Note: the PDK is modified. The flow below ran on IHP SG13G2 with a modified .lib file, in which the cells' delays, pin capacitances and power were randomly rescaled. The results are therefore not those of the original IHP SG13G2. The other PDK files (.lef, .gds, wire RC) are unchanged.

File: config.mk
export PLATFORM = ihp-sg13g2
export DESIGN_NAME = seg_scan_ctrl_flat
export DESIGN_NICKNAME = d
export VERILOG_FILES = /design/src/rtl/seg_scan_ctrl_pkg.sv /design/src/rtl/seg_scan_ctrl_if.sv /design/src/rtl/seg_scan_ctrl_hex_to_seg7.sv /design/src/rtl/seg_scan_ctrl.sv /design/src/flat_wrapper.sv
export SDC_FILE = /design/constraint.sdc
export NUM_CORES = 1
export LEC_CHECK = 0
export BUFFER_PORTS_ARGS = -buffer_cell sg13g2_buf_1
export CAP_MARGIN = 20
export CORE_AREA = 22 22 126 129
export DETAILED_ROUTE_END_ITERATION = 7
export DIE_AREA = 0 0 148 151
export GPL_ROUTABILITY_DRIVEN = 0
export LIB_FILES = /design/modified/sg13g2_stdcell_typ_1p20V_25C.lib
export PLACE_DENSITY = 0.76
export SYNTH_ARGS = -nofsm -noshare
export SYNTH_HDL_FRONTEND = slang
export SYNTH_SLANG_ARGS = --single-unit
File: constraint.sdc
create_clock -name clk -period 1.35 [get_ports clk]
set_input_delay 0.27 -clock clk [delete_from_list [all_inputs] [get_ports clk]]
set_output_delay 0.27 -clock clk [all_outputs]
set_load 0.01 [all_outputs]
File: src/rtl/seg_scan_ctrl_pkg.sv
// Shared definitions for the 7-segment scan controller.
//   SEG_BLANK : segment bus value with every segment off (active-low bus)
//   AN_OFF    : level of one inactive anode enable (active-low anodes)
//   state_t   : per-slot scan phase (BLANK = anti-ghosting gap, DRIVE = digit lit)
package seg_pkg;

  localparam logic [6:0] SEG_BLANK = 7'h7F;
  localparam logic       AN_OFF    = 1'b1;

  typedef enum logic {
    ST_BLANK,
    ST_DRIVE
  } state_t;

  // Span the slot counter must cover; never below 2 so the counter is >= 1 bit.
  function automatic int cnt_span(input int dwell, input int blank);
    int m;
    m = (dwell > blank) ? dwell : blank;
    return (m > 2) ? m : 2;
  endfunction

endpackage

File: src/rtl/seg_scan_ctrl_if.sv
// Bus between the result datapath and the display pins.
//   digit_data : nibble d at [4d+3:4d], digit 0 rightmost
//   digit_en   : per-digit lit enable (dark digits still consume their slot)
//   load       : one-cycle strobe capturing digit_data/digit_en
//   an         : anode enables, active-low
//   seg        : {g,f,e,d,c,b,a}, active-low
//   frame_done : pulse on the last DRIVE cycle of the last digit
// master = data source / pin observer, slave = scan controller.
interface seg_scan_if #(
  parameter int NUM_DIGITS = 4
);
  logic [4*NUM_DIGITS-1:0] digit_data;
  logic [NUM_DIGITS-1:0]   digit_en;
  logic                    load;
  logic [NUM_DIGITS-1:0]   an;
  logic [6:0]              seg;
  logic                    frame_done;

  modport master (
    output digit_data, digit_en, load,
    input  an, seg, frame_done
  );

  modport slave (
    input  digit_data, digit_en, load,
    output an, seg, frame_done
  );
endinterface

File: src/rtl/seg_scan_ctrl_hex_to_seg7.sv
// Combinational hex nibble to active-low 7-segment pattern {g,f,e,d,c,b,a}.
//   hex : 4-bit value 0..F
//   seg : segment pattern, 0 = segment lit
module hex_to_seg7
  import seg_pkg::*;
(
  input  logic [3:0] hex,
  output logic [6:0] seg
);

  always_comb begin
    seg = SEG_BLANK;
    case (hex)
      4'h0: seg = 7'h40;
      4'h1: seg = 7'h79;
      4'h2: seg = 7'h24;
      4'h3: seg = 7'h30;
      4'h4: seg = 7'h19;
      4'h5: seg = 7'h12;
      4'h6: seg = 7'h02;
      4'h7: seg = 7'h78;
      4'h8: seg = 7'h00;
      4'h9: seg = 7'h10;
      4'hA: seg = 7'h08;
      4'hB: seg = 7'h03;
      4'hC: seg = 7'h46;
      4'hD: seg = 7'h21;
      4'hE: seg = 7'h06;
      4'hF: seg = 7'h0E;
      default: seg = SEG_BLANK;
    endcase
  end

endmodule

File: src/rtl/seg_scan_ctrl.sv
// Time-multiplexed scan of NUM_DIGITS common-anode digits through one shared
// hex decoder. Each slot is BLANK_CYC all-off cycles followed by DWELL_CYC
// cycles driving one digit. Incoming digits are double-buffered: a load lands
// in a shadow copy and is promoted to the displayed copy only at a frame
// boundary, so a frame never mixes old and new values.
//   clk   : rising-edge clock
//   rst_n : asynchronous active-low reset
//   bus   : seg_scan_if slave (digit_data, digit_en, load in; an, seg, frame_done out)
module seg_scan_ctrl
  import seg_pkg::*;
#(
  parameter int NUM_DIGITS = 4,
  parameter int DWELL_CYC  = 100000,
  parameter int BLANK_CYC  = 2
) (
  input  logic     clk,
  input  logic     rst_n,
  seg_scan_if.slave bus
);

  localparam int CNT_W = $clog2(cnt_span(DWELL_CYC, BLANK_CYC));
  localparam int IDX_W = $clog2(NUM_DIGITS);

  localparam logic [CNT_W-1:0] BLANK_LAST = CNT_W'((BLANK_CYC > 0) ? BLANK_CYC - 1 : 0);
  localparam logic [CNT_W-1:0] DWELL_LAST = CNT_W'(DWELL_CYC - 1);
  localparam logic [IDX_W-1:0] IDX_LAST   = IDX_W'(NUM_DIGITS - 1);
  // With no blanking gap every slot starts directly in DRIVE.
  localparam state_t           ST_START   = (BLANK_CYC == 0) ? ST_DRIVE : ST_BLANK;

  state_t                  state, state_nx;
  logic [CNT_W-1:0]        cnt, cnt_nx;
  logic [IDX_W-1:0]        idx, idx_nx;
  logic                    frame_end;

  logic [4*NUM_DIGITS-1:0] shd_data, act_data;
  logic [NUM_DIGITS-1:0]   shd_en, act_en;
  logic                    pending;

  logic [3:0]              nib;
  logic                    lit;
  logic [6:0]              dec;

  logic [NUM_DIGITS-1:0]   an_p0, an_p1;
  logic [6:0]              seg_p0, seg_p1;

  always_ff @(posedge clk or negedge rst_n) begin
    if (!rst_n) begin
      state <= ST_START;
      cnt   <= '0;
      idx   <= '0;
    end else begin
      state <= state_nx;
      cnt   <= cnt_nx;
      idx   <= idx_nx;
    end
  end

  always_comb begin
    state_nx  = state;
    cnt_nx    = cnt + 1'b1;
    idx_nx    = idx;
    frame_end = 1'b0;
    case (state)
      ST_BLANK: begin
        if (cnt == BLANK_LAST) begin
          state_nx = ST_DRIVE;
          cnt_nx   = '0;
        end
      end
      ST_DRIVE: begin
        if (cnt == DWELL_LAST) begin
          cnt_nx    = '0;
          idx_nx    = (idx == IDX_LAST) ? '0 : idx + 1'b1;
          state_nx  = ST_START;
          frame_end = (idx == IDX_LAST);
        end
      end
      default: state_nx = ST_START;
    endcase
  end

  // A load coinciding with the frame boundary bypasses the shadow hand-off
  // and goes straight to the displayed copy, leaving nothing pending.
  always_ff @(posedge clk or negedge rst_n) begin
    if (!rst_n) begin
      shd_data <= '0;
      shd_en   <= '1;
      act_data <= '0;
      act_en   <= '1;
      pending  <= 1'b0;
    end else if (bus.load) begin
      shd_data <= bus.digit_data;
      shd_en   <= bus.digit_en;
      if (frame_end) begin
        act_data <= bus.digit_data;
        act_en   <= bus.digit_en;
        pending  <= 1'b0;
      end else begin
        pending  <= 1'b1;
      end
    end else if (frame_end && pending) begin
      act_data <= shd_data;
      act_en   <= shd_en;
      pending  <= 1'b0;
    end
  end

  always_comb begin
    nib = 4'h0;
    lit = 1'b0;
    for (int d = 0; d < NUM_DIGITS; d++) begin
      if (idx == IDX_W'(d)) begin
        nib = act_data[4*d +: 4];
        lit = act_en[d];
      end
    end
  end

  hex_to_seg7 u_dec (
    .hex (nib),
    .seg (dec)
  );

  // p0: pin values implied by the current slot position.
  always_comb begin
    an_p0  = {NUM_DIGITS{AN_OFF}};
    seg_p0 = SEG_BLANK;
    if (state == ST_DRIVE && lit) begin
      seg_p0 = dec;
      for (int d = 0; d < NUM_DIGITS; d++) begin
        if (idx == IDX_W'(d)) an_p0[d] = ~AN_OFF;
      end
    end
  end

  // p1: registered pins; reset forces every anode off without a clock.
  always_ff @(posedge clk or negedge rst_n) begin
    if (!rst_n) begin
      an_p1  <= {NUM_DIGITS{AN_OFF}};
      seg_p1 <= SEG_BLANK;
    end else begin
      an_p1  <= an_p0;
      seg_p1 <= seg_p0;
    end
  end

  assign bus.an         = an_p1;
  assign bus.seg        = seg_p1;
  assign bus.frame_done = frame_end;

endmodule

File: src/flat_wrapper.sv
// flat-port wrapper written by rule: the top's interface ports become plain ports
module seg_scan_ctrl_flat import seg_pkg::*;
#(
  parameter int NUM_DIGITS = 4,
  parameter int DWELL_CYC  = 100000,
  parameter int BLANK_CYC  = 2
)
  (clk, rst_n, bus_digit_data, bus_digit_en, bus_load, bus_an, bus_seg, bus_frame_done);
  seg_scan_if #(.NUM_DIGITS(NUM_DIGITS)) bus_i ();
  input  logic clk;
  input  logic rst_n;
  input wire logic [$bits(bus_i.digit_data)-1:0] bus_digit_data;
  input wire logic [$bits(bus_i.digit_en)-1:0] bus_digit_en;
  input wire logic [$bits(bus_i.load)-1:0] bus_load;
  output wire logic [$bits(bus_i.an)-1:0] bus_an;
  output wire logic [$bits(bus_i.seg)-1:0] bus_seg;
  output wire logic [$bits(bus_i.frame_done)-1:0] bus_frame_done;
  assign bus_i.digit_data = bus_digit_data;
  assign bus_i.digit_en = bus_digit_en;
  assign bus_i.load = bus_load;
  assign bus_an = bus_i.an;
  assign bus_seg = bus_i.seg;
  assign bus_frame_done = bus_i.frame_done;
  seg_scan_ctrl #(.NUM_DIGITS(NUM_DIGITS), .DWELL_CYC(DWELL_CYC), .BLANK_CYC(BLANK_CYC)) u_core (.clk(clk), .rst_n(rst_n), .bus(bus_i));
endmodule
File: ihp-sg13g2_excerpts/config.mk
# Excerpt of ihp-sg13g2/config.mk
# The design's config.mk overrides what is set with ?=.
export DONT_USE_CELLS += \
sg13g2_lgcp_1 \
sg13g2_sighold \
sg13g2_slgcp_1 \
sg13g2_dfrbp_2
export MIN_ROUTING_LAYER    ?= Metal2
export MAX_ROUTING_LAYER    ?= Metal5
File: ihp-sg13g2_excerpts/tech.lef
# Excerpt of ihp-sg13g2/lef/sg13g2_tech.lef
LAYER Metal2
  TYPE ROUTING ;
  DIRECTION VERTICAL ;
  PITCH 0.48 ;
  WIDTH 0.20 ;
END Metal2
LAYER Metal3
  TYPE ROUTING ;
  DIRECTION HORIZONTAL ;
  PITCH 0.42 ;
  WIDTH 0.20 ;
END Metal3
LAYER Metal4
  TYPE ROUTING ;
  DIRECTION VERTICAL ;
  PITCH 0.48 ;
  WIDTH 0.20 ;
END Metal4
LAYER Metal5
  TYPE ROUTING ;
  DIRECTION HORIZONTAL ;
  PITCH 0.42 ;
  WIDTH 0.20 ;
END Metal5
# Excerpt of ihp-sg13g2/lef/sg13g2_stdcell.lef
SITE CoreSite
  CLASS CORE ;
  SIZE 0.48 BY 3.78 ;
END CoreSite
File: ihp-sg13g2_excerpts/setRC.tcl
# Excerpt of ihp-sg13g2/setRC.tcl
# kohm/um and pF/um, for estimates until the routed wires are extracted.
set_layer_rc -layer Metal2 -resistance 2.53519E-03 -capacitance 1.69121E-04
set_layer_rc -layer Metal3 -resistance 1.54329E-03 -capacitance 1.82832E-04
set_layer_rc -layer Metal4 -resistance 6.31424E-04 -capacitance 1.66454E-04
set_layer_rc -layer Metal5 -resistance 6.84051E-04 -capacitance 8.57431E-05
set_wire_rc -signal -resistance 2.07259E-03 -capacitance 1.73072E-04
set_wire_rc -clock -resistance 2.48603E-03 -capacitance 1.44812E-04
File: ihp-sg13g2_excerpts/modified/cells.lib
/* modified .lib: these are not the original PDK's values */
/* Excerpt of the modified library that the flow read. Cells: for some kinds of gate, the type with
   the most instances after synthesis (run 1). Some cells of the worst setup path after synthesis
   (run 1) are included. Delay tables are given for some arcs of that path, cut to the rows and
   columns near its slews and loads. Of an arc's conditions, only those that set its delay on the
   path are kept. The other tables are samples, cut to their first index points. Everything else is
   left out. */
/* /design/modified/sg13g2_stdcell_typ_1p20V_25C.lib (modified) */
library (sg13g2_stdcell_typ_1p20V_25C) {
  delay_model : table_lookup;
  capacitive_load_unit (1,pf);
  leakage_power_unit : "1pW";
  time_unit : "1ns";
  voltage_unit : "1V";
  nom_voltage : 1.2;
  power_lut_template (POWER_7x7ds1) {
    variable_1 : input_transition_time;
    variable_2 : total_output_net_capacitance;
  }
  lu_table_template (TIMING_DELAY_7x7ds1) {
    variable_1 : input_net_transition;
    variable_2 : total_output_net_capacitance;
  }
  power_lut_template (passive_POWER_7x1ds1) {
    variable_1 : input_transition_time;
  }
  cell (sg13g2_a21oi_1) {
    area : 9.072;
    cell_leakage_power : 167.136;
    pin (Y) {
      direction : "output";
      function : "!((A1*A2)+B1)";
      timing () {
        related_pin : "A1";
        timing_sense : negative_unate;
        timing_type : combinational;
        cell_rise (TIMING_DELAY_7x7ds1) {
          index_1 ("0.0186, 0.0966");
          index_2 ("0.001, 0.0234, 0.039");
          values ( \
            "0.0243933, 0.0929256, 0.139743", \
            "0.0377769, 0.109804, 0.156842" \
          );
        }
      }
    }
    pin (A1) {
      direction : "input";
      capacitance : 0.00337559;
      rise_capacitance : 0.00334423;
      fall_capacitance : 0.00340695;
    }
    pin (A2) {
      direction : "input";
      capacitance : 0.00341543;
      rise_capacitance : 0.00346732;
      fall_capacitance : 0.00336354;
    }
    pin (B1) {
      direction : "input";
      capacitance : 0.00322368;
      rise_capacitance : 0.00330266;
      fall_capacitance : 0.00314472;
    }
  }
  cell (sg13g2_and2_1) {
    area : 9.072;
    cell_leakage_power : 211.919;
    pin (X) {
      direction : "output";
      function : "(A*B)";
      timing () {
        related_pin : "A";
        timing_sense : positive_unate;
        timing_type : combinational;
        cell_rise (TIMING_DELAY_7x7ds1) {
          index_1 ("0.0186, 0.0966");
          index_2 ("0.001, 0.0234");
          values ( \
            "0.0583418, 0.118872", \
            "0.0866687, 0.148056" \
          );
        }
      }
    }
    pin (A) {
      direction : "input";
      capacitance : 0.00246628;
      rise_capacitance : 0.00246804;
      fall_capacitance : 0.00246452;
    }
    pin (B) {
      direction : "input";
      capacitance : 0.00246004;
      rise_capacitance : 0.00251181;
      fall_capacitance : 0.00240826;
    }
  }
  cell (sg13g2_buf_1) {
    area : 7.2576;
    cell_leakage_power : 115.833;
    pin (X) {
      direction : "output";
      function : "A";
    }
    pin (A) {
      direction : "input";
      capacitance : 0.00219549;
      rise_capacitance : 0.00222395;
      fall_capacitance : 0.00216703;
    }
  }
  cell (sg13g2_buf_2) {
    area : 9.072;
    pin (X) {
      direction : "output";
      function : "A";
      timing () {
        related_pin : "A";
        timing_sense : positive_unate;
        timing_type : combinational;
        cell_rise (TIMING_DELAY_7x7ds1) {
          index_1 ("0.0186, 0.0966");
          index_2 ("0.001, 0.0468");
          values ( \
            "0.045976, 0.103486", \
            "0.0766769, 0.135073" \
          );
        }
      }
    }
    pin (A) {
      direction : "input";
      capacitance : 0.00254068;
      rise_capacitance : 0.00258311;
      fall_capacitance : 0.00249825;
    }
  }
  cell (sg13g2_buf_4) {
    area : 14.5152;
    pin (X) {
      direction : "output";
      function : "A";
      timing () {
        related_pin : "A";
        timing_sense : positive_unate;
        timing_type : combinational;
        cell_fall (TIMING_DELAY_7x7ds1) {
          index_1 ("0.0186, 0.0966, 0.174");
          index_2 ("0.001, 0.0936, 0.156");
          values ( \
            "0.0512046, 0.10385, 0.132888", \
            "0.081873, 0.135345, 0.164512", \
            "0.10211, 0.157293, 0.186434" \
          );
        }
      }
    }
    pin (A) {
      direction : "input";
      capacitance : 0.00359109;
      rise_capacitance : 0.00374342;
      fall_capacitance : 0.00343876;
    }
  }
  cell (sg13g2_dfrbpq_1) {
    area : 48.9888;
    cell_leakage_power : 627.935;
    pin (Q) {
      direction : "output";
      function : "IQ";
      timing () {
        related_pin : "CLK";
        timing_sense : non_unate;
        timing_type : rising_edge;
        cell_rise (TIMING_DELAY_7x7ds1) {
          index_1 ("0.0186, 0.0966");
          index_2 ("0.001, 0.0234");
          values ( \
            "0.146933, 0.208263", \
            "0.18225, 0.24412" \
          );
        }
      }
    }
    pin (CLK) {
      direction : "input";
      capacitance : 0.00312974;
      rise_capacitance : 0.00335537;
      fall_capacitance : 0.0028665;
      internal_power () {
        rise_power (passive_POWER_7x1ds1) {
          index_1 ("0.0186, 0.0966");
          values ( \
            "0.0113782, 0.0109803" \
          );
        }
      }
    }
    pin (D) {
      direction : "input";
      capacitance : 0.00160417;
      rise_capacitance : 0.00159277;
      fall_capacitance : 0.00161558;
    }
    pin (RESET_B) {
      direction : "input";
      capacitance : 0.00574793;
      rise_capacitance : 0.00575915;
      fall_capacitance : 0.00573857;
    }
    ff (IQ,IQN) {
      clear : "RESET_B'";
      clocked_on : "CLK";
      next_state : "D";
    }
  }
  cell (sg13g2_inv_1) {
    area : 5.4432;
    cell_leakage_power : 88.2045;
    pin (Y) {
      direction : "output";
      function : "!(A)";
      timing () {
        related_pin : "A";
        timing_sense : negative_unate;
        timing_type : combinational;
        cell_rise (TIMING_DELAY_7x7ds1) {
          index_1 ("0.0186, 0.0966");
          index_2 ("0.001, 0.0234, 0.039");
          values ( \
            "0.0141896, 0.0585789, 0.0884145", \
            "0.027485, 0.0878915, 0.118916" \
          );
        }
      }
    }
    pin (A) {
      direction : "input";
      capacitance : 0.00324022;
      rise_capacitance : 0.0032987;
      fall_capacitance : 0.00318175;
    }
  }
  cell (sg13g2_mux2_1) {
    area : 18.144;
    cell_leakage_power : 337.484;
    pin (X) {
      direction : "output";
      function : "(!S*A0)+(S*A1)";
      timing () {
        related_pin : "S";
        timing_sense : negative_unate;
        timing_type : combinational;
        when : "(A0 * !A1)";
        cell_rise (TIMING_DELAY_7x7ds1) {
          index_1 ("0.0186, 0.0966");
          index_2 ("0.001, 0.0234, 0.039");
          values ( \
            "0.10285, 0.164476, 0.203353", \
            "0.132488, 0.194206, 0.233096" \
          );
        }
      }
      internal_power () {
        related_pin : "S";
        rise_power (POWER_7x7ds1) {
          index_1 ("0.0186, 0.0966, 0.174");
          index_2 ("0.001, 0.0234, 0.039");
          values ( \
            "0.0127075, 0.0132403, 0.0132788", \
            "0.0125796, 0.0130854, 0.0131672", \
            "0.0125359, 0.0129426, 0.0130289" \
          );
        }
      }
    }
    pin (A0) {
      direction : "input";
      capacitance : 0.0035591;
      rise_capacitance : 0.00361345;
      fall_capacitance : 0.00350474;
    }
    pin (A1) {
      direction : "input";
      capacitance : 0.0036923;
      rise_capacitance : 0.00374643;
      fall_capacitance : 0.00363817;
    }
    pin (S) {
      direction : "input";
      capacitance : 0.0064644;
      rise_capacitance : 0.00652364;
      fall_capacitance : 0.00640516;
    }
  }
  cell (sg13g2_nand2_1) {
    area : 7.2576;
    cell_leakage_power : 151.929;
    pin (Y) {
      direction : "output";
      function : "!(A*B)";
    }
    pin (A) {
      direction : "input";
      capacitance : 0.00366513;
      rise_capacitance : 0.0037181;
      fall_capacitance : 0.00361216;
    }
    pin (B) {
      direction : "input";
      capacitance : 0.00378221;
      rise_capacitance : 0.00393196;
      fall_capacitance : 0.00363245;
    }
  }
  cell (sg13g2_nand4_1) {
    area : 10.8864;
    pin (Y) {
      direction : "output";
      function : "!(A*B*C*D)";
      timing () {
        related_pin : "C";
        timing_sense : negative_unate;
        timing_type : combinational;
        cell_fall (TIMING_DELAY_7x7ds1) {
          index_1 ("0.0186, 0.0966");
          index_2 ("0.001, 0.0234");
          values ( \
            "0.0728545, 0.236545", \
            "0.0964528, 0.264134" \
          );
        }
      }
    }
    pin (A) {
      direction : "input";
      capacitance : 0.00364621;
      rise_capacitance : 0.00368614;
      fall_capacitance : 0.00360627;
    }
    pin (B) {
      direction : "input";
      capacitance : 0.00382313;
      rise_capacitance : 0.00394586;
      fall_capacitance : 0.00370039;
    }
    pin (C) {
      direction : "input";
      capacitance : 0.00384692;
      rise_capacitance : 0.00398579;
      fall_capacitance : 0.00370804;
    }
    pin (D) {
      direction : "input";
      capacitance : 0.00380916;
      rise_capacitance : 0.00396401;
      fall_capacitance : 0.00365432;
    }
  }
  cell (sg13g2_nor2_1) {
    area : 7.2576;
    cell_leakage_power : 84.582;
    pin (Y) {
      direction : "output";
      function : "!(A+B)";
      timing () {
        related_pin : "A";
        timing_sense : negative_unate;
        timing_type : combinational;
        cell_rise (TIMING_DELAY_7x7ds1) {
          index_1 ("0.0186, 0.0966, 0.174");
          index_2 ("0.001, 0.0234, 0.039");
          values ( \
            "0.0381726, 0.157354, 0.239053", \
            "0.0597056, 0.185676, 0.26765", \
            "0.0714059, 0.210388, 0.293408" \
          );
        }
      }
    }
    pin (A) {
      direction : "input";
      capacitance : 0.00294946;
      rise_capacitance : 0.00292181;
      fall_capacitance : 0.0029771;
    }
    pin (B) {
      direction : "input";
      capacitance : 0.00283149;
      rise_capacitance : 0.00290299;
      fall_capacitance : 0.00275998;
    }
  }
  cell (sg13g2_o21ai_1) {
    area : 9.072;
    cell_leakage_power : 239.35;
    pin (Y) {
      direction : "output";
      function : "!((A1+A2)*B1)";
      timing () {
        related_pin : "A1";
        timing_sense : negative_unate;
        timing_type : combinational;
        cell_rise (TIMING_DELAY_7x7ds1) {
          index_1 ("0.0186, 0.0966");
          index_2 ("0.001, 0.0234, 0.039");
          values ( \
            "0.0360944, 0.120759, 0.178731", \
            "0.0514881, 0.138257, 0.196383" \
          );
        }
      }
    }
    pin (A1) {
      direction : "input";
      capacitance : 0.00428187;
      rise_capacitance : 0.00439951;
      fall_capacitance : 0.00416423;
    }
    pin (A2) {
      direction : "input";
      capacitance : 0.00424256;
      rise_capacitance : 0.00447998;
      fall_capacitance : 0.00400515;
    }
    pin (B1) {
      direction : "input";
      capacitance : 0.00407623;
      rise_capacitance : 0.00419052;
      fall_capacitance : 0.00396194;
    }
  }
  cell (sg13g2_or4_1) {
    area : 14.5152;
    cell_leakage_power : 197.333;
    pin (X) {
      direction : "output";
      function : "(A+B+C+D)";
      timing () {
        related_pin : "A";
        timing_sense : positive_unate;
        timing_type : combinational;
        cell_rise (TIMING_DELAY_7x7ds1) {
          index_1 ("0.0186, 0.0966");
          index_2 ("0.001, 0.0234");
          values ( \
            "0.0520135, 0.105637", \
            "0.0851851, 0.138691" \
          );
        }
      }
    }
    pin (A) {
      direction : "input";
      capacitance : 0.00344184;
      rise_capacitance : 0.00345936;
      fall_capacitance : 0.00342432;
    }
    pin (B) {
      direction : "input";
      capacitance : 0.00332121;
      rise_capacitance : 0.00336789;
      fall_capacitance : 0.00327454;
    }
    pin (C) {
      direction : "input";
      capacitance : 0.00327764;
      rise_capacitance : 0.00334544;
      fall_capacitance : 0.00320985;
    }
    pin (D) {
      direction : "input";
      capacitance : 0.00316845;
      rise_capacitance : 0.00330714;
      fall_capacitance : 0.00302975;
    }
  }
  cell (sg13g2_xnor2_1) {
    area : 14.5152;
    cell_leakage_power : 276.569;
    pin (Y) {
      direction : "output";
      function : "!(A^B)";
      timing () {
        related_pin : "A";
        timing_sense : non_unate;
        timing_type : combinational;
        cell_rise (TIMING_DELAY_7x7ds1) {
          index_1 ("0.0186, 0.0966");
          index_2 ("0.001, 0.0234");
          values ( \
            "0.0369893, 0.126762", \
            "0.0557177, 0.148636" \
          );
        }
      }
      internal_power () {
        related_pin : "B";
        rise_power (POWER_7x7ds1) {
          index_1 ("0.0186, 0.0966, 0.174");
          index_2 ("0.001, 0.0234");
          values ( \
            "0.0114547, 0.0114071", \
            "0.0109692, 0.0111962", \
            "0.0109772, 0.0112162" \
          );
        }
      }
    }
    pin (A) {
      direction : "input";
      capacitance : 0.00725211;
      rise_capacitance : 0.00729492;
      fall_capacitance : 0.00720929;
    }
    pin (B) {
      direction : "input";
      capacitance : 0.00656392;
      rise_capacitance : 0.0065914;
      fall_capacitance : 0.00653644;
    }
  }
}
(results with the modified .lib)
-- Cells and area after synthesis (run 1), for the excerpt's cell types
- instances and area (cell ; number ; area (um2)):
    dfrbpq_1 ; 72 ; 3527.2
    mux2_1 ; 38 ; 689.5
    nor2_1 ; 22 ; 159.7
    inv_1 ; 17 ; 92.5
    xnor2_1 ; 14 ; 203.2
    nand2_1 ; 9 ; 65.3
    and2_1 ; 8 ; 72.6
    buf_1 ; 7 ; 50.8
    a21oi_1 ; 6 ; 54.4
    nand4_1 ; 5 ; 54.4
    o21ai_1 ; 4 ; 36.3
    buf_4 ; 2 ; 29.0
    buf_2 ; 2 ; 18.1
    or4_1 ; 1 ; 14.5
    other types (12) ; 40 ; 615.1
    total ; 247 ; 5682.7

-- Worst setup path after synthesis (run 1), arc by arc
No wires, ideal clock.
- path kind: register -> register
- clock arrival at the launching flip-flop: 0.0000 ns
- arcs (cell ; arc ; edges ; input slew (ns) ; load capacitance (pF) ; cell delay (ns) ; output arrival (ns)):
    dfrbpq_1 ; CLK -> Q ; rise -> rise ; 0.0000 ; 0.0200 ; 0.1904 ; 0.1904
    and4_1 ; B -> X ; rise -> rise ; 0.0846 ; 0.0157 ; 0.1823 ; 0.3726
    and2_1 ; B -> X ; rise -> rise ; 0.0769 ; 0.0026 ; 0.0870 ; 0.4596
    buf_2 ; A -> X ; rise -> rise ; 0.0235 ; 0.0231 ; 0.0757 ; 0.5353
    and2_1 ; A -> X ; rise -> rise ; 0.0476 ; 0.0065 ; 0.0838 ; 0.6191
    nand4_1 ; C -> Y ; rise -> fall ; 0.0377 ; 0.0069 ; 0.1218 ; 0.7410
    buf_4 ; A -> X ; fall -> fall ; 0.1099 ; 0.0640 ; 0.1220 ; 0.8630
    mux2_1 ; S -> X ; fall -> rise ; 0.0525 ; 0.0016 ; 0.1174 ; 0.9803
- arrival: 0.9803 ns
- required time: 1.2399 ns
- setup slack: 0.2596 ns

(results with the modified .lib)
==> results of run 1 <==
==> flip-flops by register name (all words and copies together), names as in the netlist <==
signal,count
u_core.cnt,17
u_core.act_data,16
u_core.shd_data,16
u_core.bus.seg,7
u_core.act_en,4
u_core.bus.an,4
u_core.shd_en,4
u_core.idx,2
u_core.pending,1
u_core.state,1
==> kinds of logic (layout without fill, tap and decap cells) <==
kind of cell    Yosys count  in the layout
buf+inv                  28            125
mux                      43             43
xor+xnor                 20             20
flops                    72             72
simple gates             69             69
compound gates           15             15
==> cell usage after synthesis (6+ instances only) <==
| library cell | number |
|---|---|
| dfrbpq_1 | 72 |
| mux2_1 | 38 |
| nor2_1 | 22 |
| inv_1 | 17 |
| xnor2_1 | 14 |
| nand2_1 | 9 |
| and2_1 | 8 |
| buf_1 | 7 |
| a21oi_1 | 6 |
| nor3_1 | 6 |
| xor2_1 | 6 |
==> metrics by stage <==
| stage | util | setup TNS [ps] | hold WS, ps |
|---|---|---|---|
| 2_1_floorplan | - | 0 | 240 |
| 3_3_place_gp | 0.553 | 0 | 256 |
| 3_5_place_dp | 0.553 | 0 | 259 |
| 4_1_cts | 0.605 | -17.9 | 115 |
| 5_1_grt | 0.607 | -34.0 | 104 |
| 6_report | 0.607 | 0 | 126 |
==> worst max-delay path, delay by kind of cell (launching register included) <==
family / cells / cell delay, ps
simple gates: 4 / 530
buf+inv: 1 / 90
flops: 1 / 170
==> worst paths after layout <==
kind	start	slack [ps]	depth (start not counted)	end
max	u_core.cnt[13]	20	5	bus_frame_done
min	bus_digit_en[2]	130	2	u_core.shd_en[2]
max reg2reg	u_core.cnt[13]	50	13	u_core.idx[0]
min reg2reg	u_core.cnt[0]	260	1	u_core.cnt[0]
max in group asynchronous	rst_n	720	3	u_core.shd_en[2]
min in group asynchronous	rst_n	360	2	u_core.bus.seg[2]
==> cell usage in the layout (no fill, tap or decap) <==
cell and instances:
buf_1 76, dfrbpq_1 64, mux2_1 38, inv_1 25, nor2_1 22, buf_8 16
xnor2_1 14, nand2_1 9, dfrbpq_2 8, and2_1 6, nor3_1 6, a21oi_1 6
xor2_1 6, buf_2 6, mux4_1 5, a221oi_1 5, nand4_1 5, o21ai_1 4
and4_1 4, nand3_1 4, nand2b_1 2, nor2b_1 2, and2_2 2, nor4_1 2
buf_4 2, and3_1 1, and4_2 1, or4_1 1, nor4_2 1, or2_1 1
==> power groups by stage <==
stage | registers [mW] | logic [mW] | clock network [mW]
final | 2.98 | 0.127 | 1.43
after global routing | 2.98 | 0.140 | 1.54
after CTS | 2.98 | 0.129 | 1.45
after detailed placement | 3.00 | 0.127 | 0
after global placement | 3.00 | 0.126 | 0
after floorplan | 3.00 | 0.0631 | 0
==> metal layers <==
metal | vias to the layer above | global-route usage | routed length, um
Metal5 | - | 0 | 0
Metal4 | 0 | 0 | 199
Metal3 | 27 | 0.0816 | 3520
Metal2 | 862 | 0.147 | 4630
Metal1 | 1106 | - | -
==> timing repair <==
| action | CTS | global route |
|---|---|---|
| pin swaps | 5 | 6 |
| resized for setup | 11 | 2 |
| setup buffers | 17 | 5 |
| gates cloned | 0 | 0 |
| setup endpoints to repair | 1 | 2 |
==> final cells by class <==
class | count | area, um2 | area share
Clock buffer | 17 | 392 | 0.0588
Sequential cell | 72 | 3540 | 0.532
Inverter | 17 | 92.5 | 0.0139
Timing Repair Buffer | 83 | 621 | 0.0932
Clock inverter | 8 | 43.5 | 0.00654
Multi-Input combinational cell | 147 | 1970 | 0.296
==> metrics.md, run 1 <==
| Metric | Value |
|---|---|
| Outcome | `finished with violations` |
| Failing checks | `max-fanout violations` |
| Crit share post-route | `0.985` |
| Share of layout cells above drive strength 1 | `0.105` |
| Hold Vio Cnt, Final | `0` |
| Worst-Margin Slew | `238 ps` |
| Sequential share of power | `0.657` |
| Number of instances in the placed design | `300` |
| WL per Instance | `24.3 um` |
| CP max stage delay | `170 ps` |
| Simple-gate portion of the synthesized area | `0.111` |
| Setup crit end kind | `output pin` |
| First-pass DRT Iterations | `4` |
| Number of inserted diodes | `0` |
| Worst slack, placed | `96.6 ps` |
| Number of core rows | `28` |
| Sw power | `680 uW` |
| #FFs+latches synth | `72` |
| Complex-gate fraction of the synthesized area | `0.0287` |
| Mux contribution to synthesized area | `0.155` |
| Clock power frac | `0.315` |
| Remaining antenna violation count | `0` |
| Cell Area, Placed | `6060 um2` |
| Synth Area per Inst | `23.0 um2` |
| Die X | `148 um` |
| Largest family of logic cells by synthesized area | `multiplexers` |
| Predominant post-synthesis flop cell | `dfrbpq_1` |
| Post-route cell area | `6660 um2` |
| DR vias | `1995` |
| DR iter-0 viols | `87` |
| Post-route insts no fill | `344` |
| Nets@finish | `361` |
| Starting Density | `0.518` |
| Tot GR Track Use | `0.0548` |
| Setup violators final | `0` |
| WP data arrival | `1060 ps` |
| Min Tclk post-route | `1330 ps` |
| Synthesized cell area | `5680 um2` |
| Tot Pwr | `4.54 mW` |
| First-pass GRT wire length | `13300 um` |
| DP HPWL | `6130 um` |
| Synthesized Nets | `270` |
| Slowest cell on crit path | `dfrbpq_2` |
| Worst Skew | `4.01 ps` |
| Critical-path cell list | `or4_1 -> nor4_2 -> nand4_1 -> nor2_1 -> buf_2` |
| DRC Markers | `0` |
| Synth unique cells | `26` |
| P per Cell Area | `682 nW/um2` |
| Initial antenna violation count | `0` |
| H-tree Lvls | `4` |
| CORE AREA | `11000 um2` |
| Kind of critical path | `flip-flop to output pin` |
| Type of the worst min-delay path | `input pin to flip-flop` |
| P_int | `3.86 mW` |
| TritonCTS Sinks | `72` |
| CP required | `1080 ps` |
| Crit-path max FO | `3` |
| RSZ-0062 raised after global routing | `true` |
| Area Overhead vs Synth | `17.2%` |
| Pin count of the biggest net entering global routing | `17` |
| Later-pin clock latency in the skew report | `260 ps` |
| Max Transition Viols Final | `0` |
| Final wirelength | `8350 um` |
| Setup ws final | `20.4 ps` |
| Cts hold-fix bufs | `0` |
| Xor/xnor share of the synthesized area | `0.0511` |
| Clock-pin slew on the worst setup and hold paths | `20 ps` |
| Peak Freq | `752 MHz` |
| Die Y | `151 um` |
| Vias in the first global route | `2127` |
| N_taps | `0` |
| Port bufs | `34` |
| Maximum VDD drop | `6.46 mV` |
| Io pins | `35` |
| Total of max-cap violations | `0` |
| Combinational Power Share | `0.028` |
| Mapped Cells | `247` |
| Pins over their fanout limit | `1` |
| Cell taking the most area after synthesis | `dfrbpq_1` |
| Total Die Area | `22300 um2` |
| TritonCTS clock tree | `built` |
| Part of the Yosys area used for sequential elements | `0.621` |
| Top cells by area, synth | `dfrbpq_1 62%, mux2_1 12%, xnor2_1 3.6%` |
| Leakage | `486 nW` |
| TritonCTS Buffers | `17` |
| Critical path launch point type | `flip-flop` |
| Grt total ovfl | `0` |
| Clock buffer depth | `2` |
| Via/cell ratio | `5.80` |
| Synth Warn # | `1` |
| Root Driver | `buf_4` |
| Net Sw Frac | `0.150` |
| Fill cell count | `549` |
| Top cell type's share of synthesized area | `0.621` |
| Slew headroom | `0.905` |
Note: power is estimated with default switching activity, not from simulation.
==> run 2: changes to the inputs <==
- ABC_AREA: not set -> 1
- CORE_AREA: 22 22 126 129 -> 22 22 128 131
- DIE_AREA: 0 0 148 151 -> 0 0 150 153
- PLACE_DENSITY: 0.76 -> 0.75
- clock period: 1.35 -> 1.66 ns (I/O delays scaled with it)
(results with the modified .lib)
==> metrics.md, run 2 <==
| Metric | Value |
|---|---|
| Post-CTS resize count | `0` |
| Die Y | `153 um` |
| Synth Area per Inst | `16.9 um2` |
| First-pass GRT wire length | `14900 um` |
| WL Metal4 | `354 um` |
| Share of layout cells above drive strength 1 | `0.0524` |
| Area Overhead vs Synth | `13.2%` |
| Clock buffer depth | `2` |
| Tot GR Track Use | `0.0575` |
| Clock-pin slew on the worst setup and hold paths | `30 ps` |
| Pins over their fanout limit | `1` |
| Max FFs per register | `17` |
| WL per Instance | `20.9 um` |
| Grt total ovfl | `0` |
| Part of the Yosys area used for sequential elements | `0.602` |
| #FFs+latches synth | `72` |
| Initial antenna violation count | `0` |
| Kind of critical path | `flip-flop to output pin` |
| Vias in the first global route | `2603` |
| DP HPWL | `6790 um` |
| TritonCTS Sinks | `72` |
| Port bufs | `34` |
| P per Cell Area | `555 nW/um2` |
| Worst Skew | `3.43 ps` |
| Synthesized cell area | `5860 um2` |
| Max Transition Viols Final | `0` |
| Setup bufs post-CTS | `0` |
| Metal3 wire length | `4000 um` |
| Top post-synthesis cells by count | `73 x inv_1, 72 x dfrbpq_1, 49 x nor2_1` |
| Later-pin clock latency in the skew report | `260 ps` |
| Setup TNS | `0 ps` |
| RSZ-0062 raised after global routing | `false` |
| Crit share post-route | `0.905` |
| Predominant post-synthesis flop cell | `dfrbpq_1` |
| H-tree Lvls | `4` |
| Most common cell after layout, fill and taps aside | `inv_1` |
| Biggest register | `u_core.cnt` |
| Setup crit end kind | `output pin` |
| Hold Vio Cnt, Final | `0` |
| First-pass DRT Iterations | `5` |
| Total Die Area | `23000 um2` |
| TritonCTS Buffers | `17` |
| Synthesized Nets | `370` |
| Top cells by area, synth | `dfrbpq_1 60%, inv_1 6.8%, nor2_1 6.1%` |
| Largest regs | `u_core.cnt x17, u_core.act_data x16, u_core.shd_data x16` |
| Pin count of the biggest net entering global routing | `17` |
| TritonCTS clock tree | `built` |
| Nets@finish | `437` |
| CP required | `1330 ps` |
| Peak Freq | `666 MHz` |
| Leakage | `495 nW` |
| Cell taking the most area after synthesis | `dfrbpq_1` |
| N_taps | `0` |
| DR vias | `2415` |
| Slew headroom | `0.875` |
| Number of inserted diodes | `0` |
| Die X | `150 um` |
| Cell with the most instances after synthesis | `inv_1` |
| Starting Density | `0.524` |
| WP data arrival | `1170 ps` |
| Min Tclk post-route | `1500 ps` |
| Type of the worst min-delay path | `input pin to flip-flop` |
| Remaining antenna violation count | `0` |
| Failing checks | `max-fanout violations` |
| CORE AREA | `11200 um2` |
| Cts hold-fix bufs | `0` |
| Number of core rows | `28` |
| Worst-Margin Slew | `313 ps` |
| Most frequent cells in the layout | `81 x inv_1, 72 x dfrbpq_1, 57 x buf_1` |
| DRC Markers | `0` |
| Mapped Cells | `347` |
| Synth unique cells | `25` |
| Setup violators final | `0` |
| Maximum VDD drop | `7.56 mV` |
| Synth Warn # | `1` |
| DR iter-0 viols | `97` |
| Via/cell ratio | `5.75` |
| Metal2 WL | `4420 um` |
| Crit-path max FO | `4` |
| Critical path launch point type | `flip-flop` |
| Root Driver | `buf_4` |
| Total of max-cap violations | `0` |
| Top cell type's share of synthesized area | `0.602` |
| Io pins | `35` |
| Hold slack | `180 ps` |
| Final wirelength | `8770 um` |
| Outcome | `finished with violations` |
## run 2: final cells by class
class | count | area [um2]
Multi-Input combinational cell | 193 | 1860
Clock buffer | 17 | 392
Sequential cell | 72 | 3530
Inverter | 73 | 397
Clock inverter | 8 | 43.5
Fill cell | 596 | 4550
Timing Repair Buffer | 57 | 414
## run 2: logic make-up after synthesis
kind of cell | after synthesis | synth area share
buf+inv | 82 | 0.0808
mux | 4 | 0.0124
compound gates | 68 | 0.121
xor+xnor | 10 | 0.0248
flops | 72 | 0.602
simple gates | 111 | 0.159
## run 2: metal layers
metal / global-route usage / up-vias / part of all wire
Metal5: 0 / - / 0
Metal4: 0.00299 / 0 / 0.040
Metal3: 0.0955 / 55 / 0.46
Metal2: 0.136 / 1038 / 0.50
Metal1: - / 1322 / -
## run 2: worst paths after layout
path	startpoint	end	slack [ps]	cells past startpoint
setup / recovery	u_core.cnt[0]	bus_frame_done	160	6
hold / removal	bus_digit_en[1]	u_core.shd_en[1]	180	2
setup reg to reg	u_core.cnt[0]	u_core.act_data[14]	250	12
hold reg to reg	u_core.act_en[0]	u_core.act_en[0]	240	2
max in group asynchronous	rst_n	u_core.shd_en[1]	910	3
min in group asynchronous	rst_n	u_core.act_data[13]	300	1
## run 2: power by group
group / internal (mW) / switching, mW
combinational: 0.0441 / 0.0626
clock: 0.674 / 0.480
sequential: 2.41 / 0.00693
## run 2: critical path, cell delays in order, from the launching register on
cell and delay, ps:
dfrbpq_1 200, nand2_2 80, nor3_2 130, nand2_1 140, nor3_1 140, and3_1 130, buf_1 80
## run 2: stage by stage
step | utilization | setup slack (ps) | instance area [um2] | std cells | power, mW
after floorplan | - | 388 | 5860 | 347 | 2.49
after global placement | 0.554 | 290 | 6200 | 395 | 2.54
after detailed placement | 0.554 | 243 | 6200 | 395 | 2.55
after CTS | 0.593 | 139 | 6630 | 420 | 3.71
after global routing | 0.593 | 29.4 | 6630 | 420 | 3.79
final | 0.593 | 158 | 6630 | 420 | 3.68
==> run 3: changes to the inputs <==
- CORE_AREA: 22 22 128 131 -> 20 20 126 129
- DIE_AREA: 0 0 150 153 -> 0 0 146 149
- SETUP_SLACK_MARGIN: not set -> 0.2
(results with the modified .lib)
==> metrics.md, run 3 (synthesis gave the netlist of run 2 again) <==
| Metric | Value |
|---|---|
| RSZ-0062 raised after global routing | `false` |
| Max FFs per register | `17` |
| Die Y | `149 um` |
| Hold slack | `175 ps` |
| Io pins | `35` |
| Buffer and inverter count on the worst path | `1` |
| Leakage | `471 nW` |
| Initial antenna violation count | `0` |
| DR vias | `2588` |
| Cts hold-fix bufs | `0` |
| Clock-pin slew on the worst setup and hold paths | `30 ps` |
| Sequential share of power | `0.656` |
| Kind of critical path | `flip-flop to output pin` |
| Share of layout cells above drive strength 1 | `0.0998` |
| Metal2 Use GR | `0.161` |
| Starting Density | `0.524` |
| WL per Instance | `21.7 um` |
| CP required | `1330 ps` |
| Most frequent cells in the layout | `80 x inv_1, 73 x buf_1, 63 x dfrbpq_1` |
| Max Transition Viols Final | `0` |
| Slew headroom | `0.880` |
| Crit-path max FO | `5` |
| GR Layer Usage Metal3 | `0.0967` |
| Clock buffer depth | `2` |
| Pins over their fanout limit | `1` |
| Final wirelength | `9550 um` |
| TritonCTS clock tree | `built` |
| Total Die Area | `21800 um2` |
| Crit share post-route | `0.858` |
| CP max stage delay | `200 ps` |
| First-pass DRT Iterations | `4` |
| Number of inserted diodes | `0` |
| GR Util Metal4 | `0` |
| Peak Freq | `702 MHz` |
| Hold Vio Cnt, Final | `0` |
| TritonCTS Sinks | `72` |
| Nets@finish | `458` |
| Busiest grt layer | `Metal2` |
| Grt total ovfl | `0` |
| Sw power | `558 uW` |
| Min Tclk post-route | `1420 ps` |
| Slowest cell on crit path | `dfrbpq_2` |
| TritonCTS Buffers | `17` |
| H-tree Lvls | `4` |
| Biggest register | `u_core.cnt` |
| Most common cell after layout, fill and taps aside | `inv_1` |
| Maximum VDD drop | `8.04 mV` |
| Critical-path cell list | `nor4_2 -> nand3_1 -> nor3_2 -> and3_1 -> buf_1` |
| Post-route cell area | `6860 um2` |
| Number of core rows | `28` |
| Vias in the first global route | `2537` |
| Root Driver | `buf_4` |
| Total of max-cap violations | `0` |
| Setup TNS | `0 ps` |
| Setup crit end kind | `output pin` |
| Clock power frac | `0.314` |
| Delay-heaviest family, CP | `simple AND/OR/NAND/NOR gates` |
| Via/cell ratio | `5.87` |
| Outcome | `finished with violations` |
| DRC Markers | `0` |
| Tot GR Track Use | `0.0622` |
| Largest regs | `u_core.cnt x17, u_core.act_data x16, u_core.shd_data x16` |
| Setup violators final | `0` |
| Worst Skew | `3.92 ps` |
| Die X | `146 um` |
| P_int | `3.14 mW` |
| First-pass GRT wire length | `15000 um` |
| Net Sw Frac | `0.151` |
| P per Cell Area | `539 nW/um2` |
| Type of the worst min-delay path | `input pin to flip-flop` |
| Critical path launch point type | `flip-flop` |
| Combinational Power Share | `0.029` |
| Area Overhead vs Synth | `17.1%` |
| Port bufs | `34` |
| DR iter-0 viols | `170` |
| N_taps | `0` |
| Remaining antenna violation count | `0` |
| Worst-Margin Slew | `301 ps` |
| WP data arrival | `1090 ps` |
| CORE AREA | `11200 um2` |
| Failing checks | `max-fanout violations` |
| DP HPWL | `6900 um` |
| Cell Area, Placed | `6200 um2` |
| Later-pin clock latency in the skew report | `270 ps` |
| Pin count of the biggest net entering global routing | `17` |
==> run 3: worst paths after layout <==
path                                       to  cells after the start  slack (ps)        startpoint
setup / recovery               bus_frame_done                      5         240     u_core.cnt[5]
hold / removal               u_core.shd_en[2]                      2         170   bus_digit_en[2]
setup reg to reg               u_core.cnt[16]                     11         300     u_core.cnt[0]
hold reg to reg              u_core.act_en[3]                      2         240  u_core.act_en[3]
max in group asynchronous       u_core.cnt[4]                      3         900             rst_n
min in group asynchronous  u_core.shd_data[6]                      1         360             rst_n
==> run 3: final cells by class <==
| cell class | count | area (um2) |
|---|---|---|
| clock buffer | 17 | 392 |
| clock inverter | 8 | 43.5 |
| fill | 588 | 4310 |
| inverter | 73 | 399 |
| multi-input combinational | 193 | 1910 |
| sequential | 72 | 3540 |
| timing repair buffer | 78 | 575 |
==> run 3: worst reg2reg max path, stage delays in order, from the launching register on <==
cell,delay [ps]
dfrbpq_2,190
nand2_2,60
nor3_2,110
buf_1,80
nand4_1,70
buf_2,90
nor3_2,130
nand4_1,150
nor3_2,190
nand2_2,90
o21ai_1,60
a21oi_1,40
==> run 3: layer usage <==
layer / up-vias / routed length [um]
Metal5: - / 0
Metal4: 0 / 293
Metal3: 55 / 4090
Metal2: 1173 / 5160
Metal1: 1360 / -
==> run 3: stage by stage <==
step | util | total power, mW | setup slack, ps | instances
after floorplan | - | 2.49 | 388 | 347
after global placement | 0.555 | 2.54 | 213 | 395
after detailed placement | 0.555 | 2.55 | 190 | 395
after CTS | 0.598 | 3.72 | 216 | 424
after global routing | 0.614 | 3.80 | 162 | 441
final | 0.614 | 3.70 | 236 | 441
==> run 3: timing repair <==
action / 4_1_cts / 5_1_grt
setup buffers: 4 / 17
setup endpoints to repair: 15 / 21
resized for setup: 3 / 16
pin swaps: 3 / 8
==> run 3: power groups by stage <==
stage	registers, mW	clock network [mW]	logic (mW)
after floorplan	2.44	0	0.0566
after global placement	2.44	0	0.107
after detailed placement	2.44	0	0.110
after CTS	2.42	1.18	0.111
after global routing	2.43	1.25	0.122
final	2.42	1.16	0.109
